`src/rtl/muldiv_unit.sv`:
```
`default_nettype none
// ============================================================================
// Module      : muldiv_unit
// Description : RV32M multiply/divide unit. Multiplies take one working cycle;
//               divides use a restoring divider with RISC-V special cases.
// Revision    : 1.0 - initial release
// ============================================================================
module muldiv_unit #(
    parameter int WIDTH = 32
) (
    input  logic             clk,
    input  logic             reset,
    input  logic             start,
    input  logic [2:0]       select,
    input  logic [WIDTH-1:0] data1,
    input  logic [WIDTH-1:0] data2,
    input  logic             abort,
    output logic             busy,
    output logic             valid,
    output logic [WIDTH-1:0] result
);

    localparam int               c_cnt_w    = $clog2(WIDTH) + 1;
    localparam logic [c_cnt_w-1:0] c_cnt_init = c_cnt_w'(WIDTH);
    localparam logic [c_cnt_w-1:0] c_cnt_one  = c_cnt_w'(1);
    localparam logic [WIDTH-1:0] c_min      = {1'b1, {(WIDTH-1){1'b0}}};

    typedef enum logic [2:0] {
        S_IDLE = 3'd0,
        S_MUL  = 3'd1,
        S_DIV  = 3'd2,
        S_FIX  = 3'd3,
        S_DONE = 3'd4
    } state_t;

    state_t             r_state;
    state_t             w_next;

    logic [1:0]         r_sel;
    logic [WIDTH-1:0]   r_opa;      // multiplicand, or dividend shifting into quotient
    logic [WIDTH-1:0]   r_opb;      // multiplier, or divisor magnitude
    logic [WIDTH-1:0]   r_rem;
    logic [c_cnt_w-1:0] r_cnt;
    logic               r_neg_q;
    logic               r_neg_r;
    logic [WIDTH-1:0]   r_result;

    logic               w_accept;
    logic               w_signed_div;
    logic               w_div_zero;
    logic               w_ovf;
    logic               w_special;
    logic [WIDTH-1:0]   w_abs_a;
    logic [WIDTH-1:0]   w_abs_b;

    logic               w_a_sgn;
    logic               w_b_sgn;
    logic [2*WIDTH-1:0] w_a_ext;
    logic [2*WIDTH-1:0] w_b_ext;
    logic [2*WIDTH-1:0] w_prod;
    logic [WIDTH-1:0]   w_mul_res;

    logic [WIDTH:0]     w_rem_sh;
    logic [WIDTH:0]     w_trial;
    logic [WIDTH-1:0]   w_fix_q;
    logic [WIDTH-1:0]   w_fix_r;
    logic [WIDTH-1:0]   w_fix;

    // ------------------------------------------------------------------
    // Acceptance and divide special-case detection
    // ------------------------------------------------------------------
    assign w_accept     = start && !abort && (r_state == S_IDLE || r_state == S_DONE);
    assign w_signed_div = ~select[0];
    assign w_div_zero   = (data2 == '0);
    assign w_ovf        = w_signed_div && (data1 == c_min) && (data2 == '1);
    assign w_special    = w_div_zero || w_ovf;
    assign w_abs_a      = (w_signed_div && data1[WIDTH-1]) ? -data1 : data1;
    assign w_abs_b      = (w_signed_div && data2[WIDTH-1]) ? -data2 : data2;

    // ------------------------------------------------------------------
    // Multiplier: sign-extend to 2*WIDTH so one unsigned product serves all
    // ------------------------------------------------------------------
    assign w_a_sgn   = r_sel[0] ^ r_sel[1];
    assign w_b_sgn   = (r_sel == 2'b01);
    assign w_a_ext   = {{WIDTH{w_a_sgn & r_opa[WIDTH-1]}}, r_opa};
    assign w_b_ext   = {{WIDTH{w_b_sgn & r_opb[WIDTH-1]}}, r_opb};
    assign w_prod    = w_a_ext * w_b_ext;
    assign w_mul_res = (r_sel == 2'b00) ? w_prod[WIDTH-1:0] : w_prod[2*WIDTH-1:WIDTH];

    // ------------------------------------------------------------------
    // Restoring divide step and sign fix-up
    // ------------------------------------------------------------------
    assign w_rem_sh = {r_rem, r_opa[WIDTH-1]};
    assign w_trial  = w_rem_sh - {1'b0, r_opb};
    assign w_fix_q  = r_neg_q ? -r_opa : r_opa;
    assign w_fix_r  = r_neg_r ? -r_rem : r_rem;
    assign w_fix    = r_sel[1] ? w_fix_r : w_fix_q;

    // ------------------------------------------------------------------
    // State register
    // ------------------------------------------------------------------
    always_ff @(posedge clk or posedge reset) begin
        if (reset) begin
            r_state <= S_IDLE;
        end else begin
            r_state <= w_next;
        end
    end

    // ------------------------------------------------------------------
    // Next state and status outputs
    // ------------------------------------------------------------------
    always_comb begin
        w_next = r_state;
        busy   = 1'b0;
        valid  = 1'b0;
        case (r_state)
            S_IDLE, S_DONE: begin
                if (w_accept) begin
                    if (!select[2]) begin
                        w_next = S_MUL;
                    end else if (w_special) begin
                        w_next = S_FIX;
                    end else begin
                        w_next = S_DIV;
                    end
                end else begin
                    w_next = S_IDLE;
                end
                valid = (r_state == S_DONE);
            end
            S_MUL: begin
                busy   = 1'b1;
                w_next = S_DONE;
            end
            S_DIV: begin
                busy = 1'b1;
                if (r_cnt == c_cnt_one) begin
                    w_next = S_FIX;
                end
            end
            S_FIX: begin
                busy   = 1'b1;
                w_next = S_DONE;
            end
            default: begin
                w_next = S_IDLE;
            end
        endcase
        if (abort) begin
            w_next = S_IDLE;
        end
    end

    // ------------------------------------------------------------------
    // Datapath registers
    // ------------------------------------------------------------------
    always_ff @(posedge clk or posedge reset) begin
        if (reset) begin
            r_sel    <= '0;
            r_opa    <= '0;
            r_opb    <= '0;
            r_rem    <= '0;
            r_cnt    <= '0;
            r_neg_q  <= 1'b0;
            r_neg_r  <= 1'b0;
            r_result <= '0;
        end else begin
            if (w_accept) begin
                r_sel   <= select[1:0];
                r_opb   <= data2;
                r_neg_q <= 1'b0;
                r_neg_r <= 1'b0;
                r_cnt   <= '0;
                if (!select[2]) begin
                    r_opa <= data1;
                    r_rem <= '0;
                end else if (w_div_zero) begin
                    // Final quotient/remainder preloaded; FIX only selects.
                    r_opa <= '1;
                    r_rem <= data1;
                end else if (w_ovf) begin
                    r_opa <= data1;
                    r_rem <= '0;
                end else begin
                    r_opa   <= w_abs_a;
                    r_opb   <= w_abs_b;
                    r_rem   <= '0;
                    r_neg_q <= w_signed_div && (data1[WIDTH-1] ^ data2[WIDTH-1]);
                    r_neg_r <= w_signed_div && data1[WIDTH-1];
                    r_cnt   <= c_cnt_init;
                end
            end else if (r_state == S_DIV && !abort) begin
                r_opa <= {r_opa[WIDTH-2:0], ~w_trial[WIDTH]};
                r_rem <= w_trial[WIDTH] ? w_rem_sh[WIDTH-1:0] : w_trial[WIDTH-1:0];
                r_cnt <= r_cnt - c_cnt_one;
            end

            if (!abort && r_state == S_MUL) begin
                r_result <= w_mul_res;
            end
            if (!abort && r_state == S_FIX) begin
                r_result <= w_fix;
            end
        end
    end

    assign result = r_result;

endmodule
`default_nettype wire

```
`config.mk`:
```
export PLATFORM = asap7
export DESIGN_NAME = muldiv_unit
export DESIGN_NICKNAME = d
export VERILOG_FILES = /design/src/rtl/muldiv_unit.sv
export SDC_FILE = /design/constraint.sdc
export NUM_CORES = 2
export LEC_CHECK = 0
export ABC_AREA = 1
export BUFFER_PORTS_ARGS = -buffer_cell BUFx2_ASAP7_75t_R
export CORE_ASPECT_RATIO = 1.4
export CORE_UTILIZATION = 45
export CORNER = BC
export DETAILED_ROUTE_END_ITERATION = 6
export PLACE_DENSITY = 0.69
export SLEW_MARGIN = 10
export SYNTH_ARGS = -nofsm -noshare
export SYNTH_HDL_FRONTEND = slang
export SYNTH_SLANG_ARGS = --single-unit
export TNS_END_PERCENT = 5
```
`constraint.sdc`:
```
# times in ps, capacitances in fF
create_clock -name clk -period 1950 [get_ports clk]
set_clock_uncertainty 20 [all_clocks]
set_input_delay 292.5 -clock clk [delete_from_list [all_inputs] [get_ports clk]]
set_output_delay 292.5 -clock clk [all_outputs]
set_load 2 [all_outputs]
```
## Word-level counts from Yosys, hierarchy flattened

Cells that the tools add are included.

| word-level totals | value |
|---|---|
| register bits after elaboration | 141 |
| output and inout port bits | 34 |
| logic and storage cells | 92 |

| operators by class | value |
|---|---|
| add/subtract/negate cells | 6 |
| multiply operators | 1 |
| eq/ne operators | 9 |
| muxes and demuxes | 40 |
| bitwise logic cells | 6 |
| reductions and logical operators | 21 |

Operators by type and width:

| operator | count |
|---|---|
| 2-to-1 mux 32 bit | 21 |
| negator 32 bit | 4 |
| equality test 32 bit (second input constant) | 2 |
| multiplier 33 x 33 -> 64 bit | 1 |
| subtractor 33 x 32 -> 33 bit | 1 |
| logical NOT 32 bit | 1 |
| 2-to-1 mux 6 bit | 5 |
| logical AND 1 bit | 10 |
| 2-to-1 mux 1 bit | 9 |
| 2-to-1 mux 3 bit | 3 |
| case mux 3 bit (3 select lines) | 1 |
| equality test 3 x 2 -> 1 bit (second input constant) | 2 |
| equality test 6 x 1 -> 1 bit (second input constant) | 1 |
| subtractor 6 x 1 -> 6 bit (second input constant) | 1 |
| nonzero test 2 bit | 2 |
| OR reduction 2 bit | 2 |
| equality test 3 x 1 -> 1 bit (second input constant) | 1 |
| equality test 3 bit (second input constant) | 1 |
| logical NOT 3 bit | 1 |
| != test 3 bit (second input constant) | 1 |
| OR reduction 3 bit | 1 |
| bitwise AND 1 bit | 2 |
| equality test 2 x 1 -> 1 bit (second input constant) | 1 |
| logical NOT 2 bit | 1 |
| 5 further kinds | 8 |

## Depth between registers and ports, before layout

| depth | value |
|---|---|
| depth after elaboration | 9 |
| mapped depth | 34 |

## Least setup slack after synthesis

No wires, ideal clock.

| timing | value |
|---|---|
| kind | register -> register |
| start | register r_opa[31] |
| end | register r_result[31], in the netlist result[31] |
| library setup time | 15.0 ps |
| arrival | 761.9 ps |
| slack | 1153.1 ps |
| cell stages (with the launch flop) | 31 |
| clock period less this slack | 796.9 ps |
| cells stage by stage | DFFASRHQNx1 > BUFx2 > BUFx2 > BUFx2 > BUFx2 > NOR2x1 > AND2x2 > XOR2x2 > AO32x1 > FAx1 > INVx1 > FAx1 > INVx1 > FAx1 > INVx1 > FAx1 > INVx1 > FAx1 > INVx1 > FAx1 > INVx1 > FAx1 > XOR2x2 > AND2x2 > AND2x2 > AND2x2 > AND2x2 > OAI21x1 > NAND3x1 > AOI21x1 > OAI21x1 |

| on the way | value |
|---|---|
| word-level cells in the longest chain between the ends | 5 |
| elaborated cells between the ends (all ways) | 8 |

RTL lines:

| item | RTL line | text |
|---|---|---|
| from (decl) | 40 | `logic [WIDTH-1:0] r_opa;` |
| from (signal assigned) | 176 | `r_opa <= data1;` |
| from (signal assigned) | 183 | `r_opa <= data1;` |
| from (signal assigned) | 186 | `r_opa <= w_abs_a;` |
| bitwise AND 1 bit | 85 | `assign w_a_ext = {{WIDTH{w_a_sgn & r_opa[WIDTH-1]}}, r_opa};` |
| multiplier 33 x 33 -> 64 bit | 87 | `assign w_prod = w_a_ext * w_b_ext;` |
| 2-to-1 mux 32 bit | 88 | `assign w_mul_res = (r_sel == 2'b00) ? w_prod[WIDTH-1:0] : w_prod[2*WIDTH-1:WIDTH];` |
| 2-to-1 mux 32 bit | 199 | `if (!abort && r_state == S_MUL) begin` |
| 2-to-1 mux 32 bit (*) | 202 | `if (!abort && r_state == S_FIX) begin` |
| to (signal assigned) | 200 | `r_result <= w_mul_res;` |
| to (signal assigned) | 203 | `r_result <= w_fix;` |
| to (decl) | 46 | `logic [WIDTH-1:0] r_result;` |

Mark *: on every way between the ends. The rest lies on a longest branch, timed or not. The select of a mux whose other input is x is not followed.
A chain may end at the register's enable or synchronous reset.

## Worst setup path after layout

| timing | value |
|---|---|
| start | register r_opa[31] |
| end | register r_result[26], in the netlist result[26] |

| on the way | value |
|---|---|
| word-level cells in the longest chain between the ends | 5 |

RTL lines:

| item | RTL line |
|---|---|
| bitwise AND 1 bit | 85 |
| multiplier 33 x 33 -> 64 bit (*) | 87 |
| 2-to-1 mux 32 bit (*) | 88 |
| 2-to-1 mux 32 bit (*) | 199 |
| 2-to-1 mux 32 bit (*) | 202 |

Marks and branches as above.

==> results.md <==
Floorplan:
- The die is 36.36 um wide.
- The die covers 0.001822 mm^2.
- The core region is 0.001639 mm^2.
- In this run the core area contains 177 standard-cell rows.
- For this design the top-level I/O count stands at 105.
- From bottom edge to top edge, the die measures 50.11 um.
- The starting utilization of the core area is 45.39%.

Clocking:
- The number of resized instances in the post-cts repair step is 0.
- The CTS H-tree depth is 4.
- At the later pin of the worst-skew pair, clock insertion delay measures 62 ps.
- In this run the post-CTS setup repair buffer count came out at 0.
- The clock net in this run drives a total of 141 sinks.
- The CTS tree is done.
- Clock tree synthesis inserted a total of 17 buffers.
- The tree is rooted in a BUFx16f_ASAP7_75t_R.
- After clock tree synthesis, the clock-pin slew on the worst setup and hold paths is 16 ps.
- The number of hold buffers added after CTS was 0.
- The longest clock path from root to sink contains 2 buffers.

Critical path:
- STA classifies the critical path startpoint as a flop.
- The critical path class is flop to flop.
- Among the stages of the critical path, the cell type that occurs most often is AO21x1_ASAP7_75t_R.
- The worst register-to-register path has a setup slack of 1039 ps.
- For the worst setup path, the data required time is 1970 ps.
- The worst setup path is captured at a flop.
- The maximum fanout encountered on the critical timing path is 34.
- The delay of the slowest cell on the worst path is 67 ps.
- Data arrives at the worst endpoint at 931 ps.
- The critical-path cell with the highest stage delay is FAx1_ASAP7_75t_R.
- The cell type group with the largest total delay on the critical path is buffers and inverters.
- Together, buffers and inverters on the worst path number 7.

Layout:
- The ratio of cells with drive above 1 in the final layout is 18.34%.
- The area taken by flip-flops and latches is 53.45 um^2.
- Relative to the synthesized area, the layout overhead comes to 2.495%.
- The number of antenna diodes in the final layout is 0.
- The final layout contains 8138 nets.
- In the final layout, the multi-input gates occupy 573.9 um^2.
- The summed area of non-filler cells in the final layout is 762.4 um^2.
- The number of inserted filler cells in the final layout is 8567.
- Leaving out fill and tap cells, the most frequent cells in the layout are INVx1_ASAP7_75t_R, NOR2x1_ASAP7_75t_R, FAx1_ASAP7_75t_R.
- Leaving out fill and tap cells, the most frequent cell in the layout is INVx1_ASAP7_75t_R.

Hold path:
- In this run the worst hold path is classified as flop to flop.

Logic synthesis:
- Synthesis inferred 141 register bits.
- By area the synthesized netlist is led by FAx1_ASAP7_75t_R, NOR2x1_ASAP7_75t_R, INVx1_ASAP7_75t_R.
- The number of warnings reported in the yosys synthesis log is 1.
- The share of the Yosys chip area taken by registers is 7.185%.
- The share of Yosys cell area claimed by the top area cell type is 28.07%.
- The distinct cell type count after synthesis is 43.
- The synthesized instance count is 7072.
- The mapped netlist covers 743.9 um^2.
- A synthesized cell averages 0.1052 um^2.
- The largest area contributor in the netlist is FAx1_ASAP7_75t_R.

Route:
- After detailed routing, the number of remaining DRC violations is 0.
- The detail-routed via count per cell is 7.254.
- The count of nets left with antenna violations after detail routing is 0.
- The total wirelength of the detailed-routed design is 19980 um.
- The overall via count from detail_route is 54400.
- Summed over all nets, wire length on M4 after detailed routing comes to 2876 um.
- The uppermost layer routed is M7.
- The detailed-routed wire length on M3 is 10610 um.
- The initial DRC count is 1448.
- The mean routed wirelength per cell is 2.664 um.
- The first TritonRoute pass finished after 5 iterations.
- After detailed routing, the wire length on M2 is 5401 um.

STA:
- The share of the cycle needed by the critical path after routing is 46.72%.
- The pin slew with the least headroom to its limit is 253.3 ps.
- The final count of pins violating max slew was 0.
- Setup repair after global routing left no endpoint under its margin.
- The number of failing setup endpoints in the final timing report is 0.
- The clock period minus worst slack is 911.0 ps.
- The relative slew slack is 20.86%.
- The total count of hold-check failures in the final report is 0.
- The final-layout setup total negative slack is 0 ps.
- Based on the critical path, the design can be clocked at up to 1098 MHz.

Place:
- Summing all placed instances gives a cell area of 750.9 um^2.
- At the end of routability-driven placement, the weighted congestion stood at 0.7044.
- Buffers placed on the I/O ports in this run total 104.
- The wire-length estimate of the detail-placed layout is 16180 um.

Status:
- The run finished with clean final reports.

Global routing:
- The first global-routing pass estimated 29980 um of wire.
- The combined global-route utilization of all metal layers is 13.40%.
- The number of global-route vias before repair is 52550.
- The pin count of the biggest net entering global routing is 93.
- Summed over all layers, the global routing overflow is 0.

Job:
- Across the run, the number of max-cap violations was 0.
## sequential cells by signal, summed over array words and instances (netlist names)
name and count:
result 32, r_neg_r 1, r_state 3, r_rem 32, r_opa 32, r_neg_q 1
r_cnt 6, r_opb 32, r_sel 2
## area by class of cell
cell class | count | share of cell area, %
multi-input cells | 4516 | 75.27
inverters | 2045 | 11.75
flip-flops and latches | 141 | 7.010
repair buffers | 182 | 1.958
tie cells | 141 | 0.8089
clock buffers | 17 | 0.9600
clock inverters | 15 | 0.5507
well taps | 443 | 1.694
## cells in the mapped netlist
cell type / n
AOI21x1_ASAP7_75t_R: 164
OR5x1_ASAP7_75t_R: 7
AO221x1_ASAP7_75t_R: 34
OAI22x1_ASAP7_75t_R: 14
AND4x1_ASAP7_75t_R: 9
OR2x2_ASAP7_75t_R: 30
NAND2x2_ASAP7_75t_R: 7
NAND2x1_ASAP7_75t_R: 280
XNOR2x2_ASAP7_75t_R: 87
FAx1_ASAP7_75t_R: 1023
BUFx3_ASAP7_75t_R: 4
NOR2x1_ASAP7_75t_R: 1241
BUFx2_ASAP7_75t_R: 363
OAI21x1_ASAP7_75t_R: 121
OR4x1_ASAP7_75t_R: 6
NOR2x2_ASAP7_75t_R: 17
AO31x2_ASAP7_75t_R: 4
XOR2x2_ASAP7_75t_R: 435
AO22x1_ASAP7_75t_R: 6
OA211x2_ASAP7_75t_R: 2
MAJx2_ASAP7_75t_R: 14
XOR2x1_ASAP7_75t_R: 2
NAND3x1_ASAP7_75t_R: 9
AND3x1_ASAP7_75t_R: 97
OR3x1_ASAP7_75t_R: 16
AO21x2_ASAP7_75t_R: 6
OA22x2_ASAP7_75t_R: 2
TIEHIx1_ASAP7_75t_R: 1
OA21x2_ASAP7_75t_R: 109
AO32x1_ASAP7_75t_R: 90
AOI22x1_ASAP7_75t_R: 8
BUFx6f_ASAP7_75t_R: 2
DFFASRHQNx1_ASAP7_75t_R: 141
AOI211x1_ASAP7_75t_R: 1
AND2x4_ASAP7_75t_R: 3
INVx1_ASAP7_75t_R: 2038
AO21x1_ASAP7_75t_R: 308
AND3x4_ASAP7_75t_R: 2
AND5x1_ASAP7_75t_R: 9
AOI221x1_ASAP7_75t_R: 3
AND3x2_ASAP7_75t_R: 2
INVx2_ASAP7_75t_R: 7
AND2x2_ASAP7_75t_R: 348
## layer usage
layer  up-vias  GRT usage, %
M7           -        0.2816
M6          18        0.2611
M5          44         3.895
M4         573         3.993
M3        4553         29.74
M2       31250         27.04
M1       17960             -
## metrics by stage
stage / hold slack (ps) / util (%) / std cells / worst slack, ps
3_3_place_gp: 25.66 / 45.82 / 7468 / 1061
5_1_grt: 27.62 / 46.53 / 7500 / 1008
2_1_floorplan: 17.88 / - / 7212 / 1153
3_5_place_dp: 25.79 / 45.82 / 7468 / 1057
6_report: 24.62 / 46.53 / 7500 / 1039
4_1_cts: 26.06 / 46.53 / 7500 / 1045
## cells by family after synthesis
logic type,synth area share [%]
compound gates,12.59
xor+xnor,11.30
fa+ha+maj,28.32
buf+inv,15.68
flops,7.185
other cells,0.005880
simple gates,24.92
## path summary, 6_finish.rpt
| path | start | to | cells after the start |
|---|---|---|---|
| setup / recovery | r_opa[31]$_DFFE_PP0P_ | result[26]$_DFFE_PP0P_ | 32 |
| setup reg to reg | r_opa[31]$_DFFE_PP0P_ | result[26]$_DFFE_PP0P_ | 32 |
| hold reg to reg | result[12]$_DFFE_PP0P_ | result[12]$_DFFE_PP0P_ | 1 |
| hold / removal | result[12]$_DFFE_PP0P_ | result[12]$_DFFE_PP0P_ | 1 |
| min in group asynchronous | reset | r_rem[28]$_DFFE_PP0P_ | 2 |
| max in group asynchronous | reset | r_opb[24]$_DFFE_PP0P_ | 3 |
Power is not shown: default switching activity piles up to over one toggle a cycle in this logic, so the estimate is an artifact.
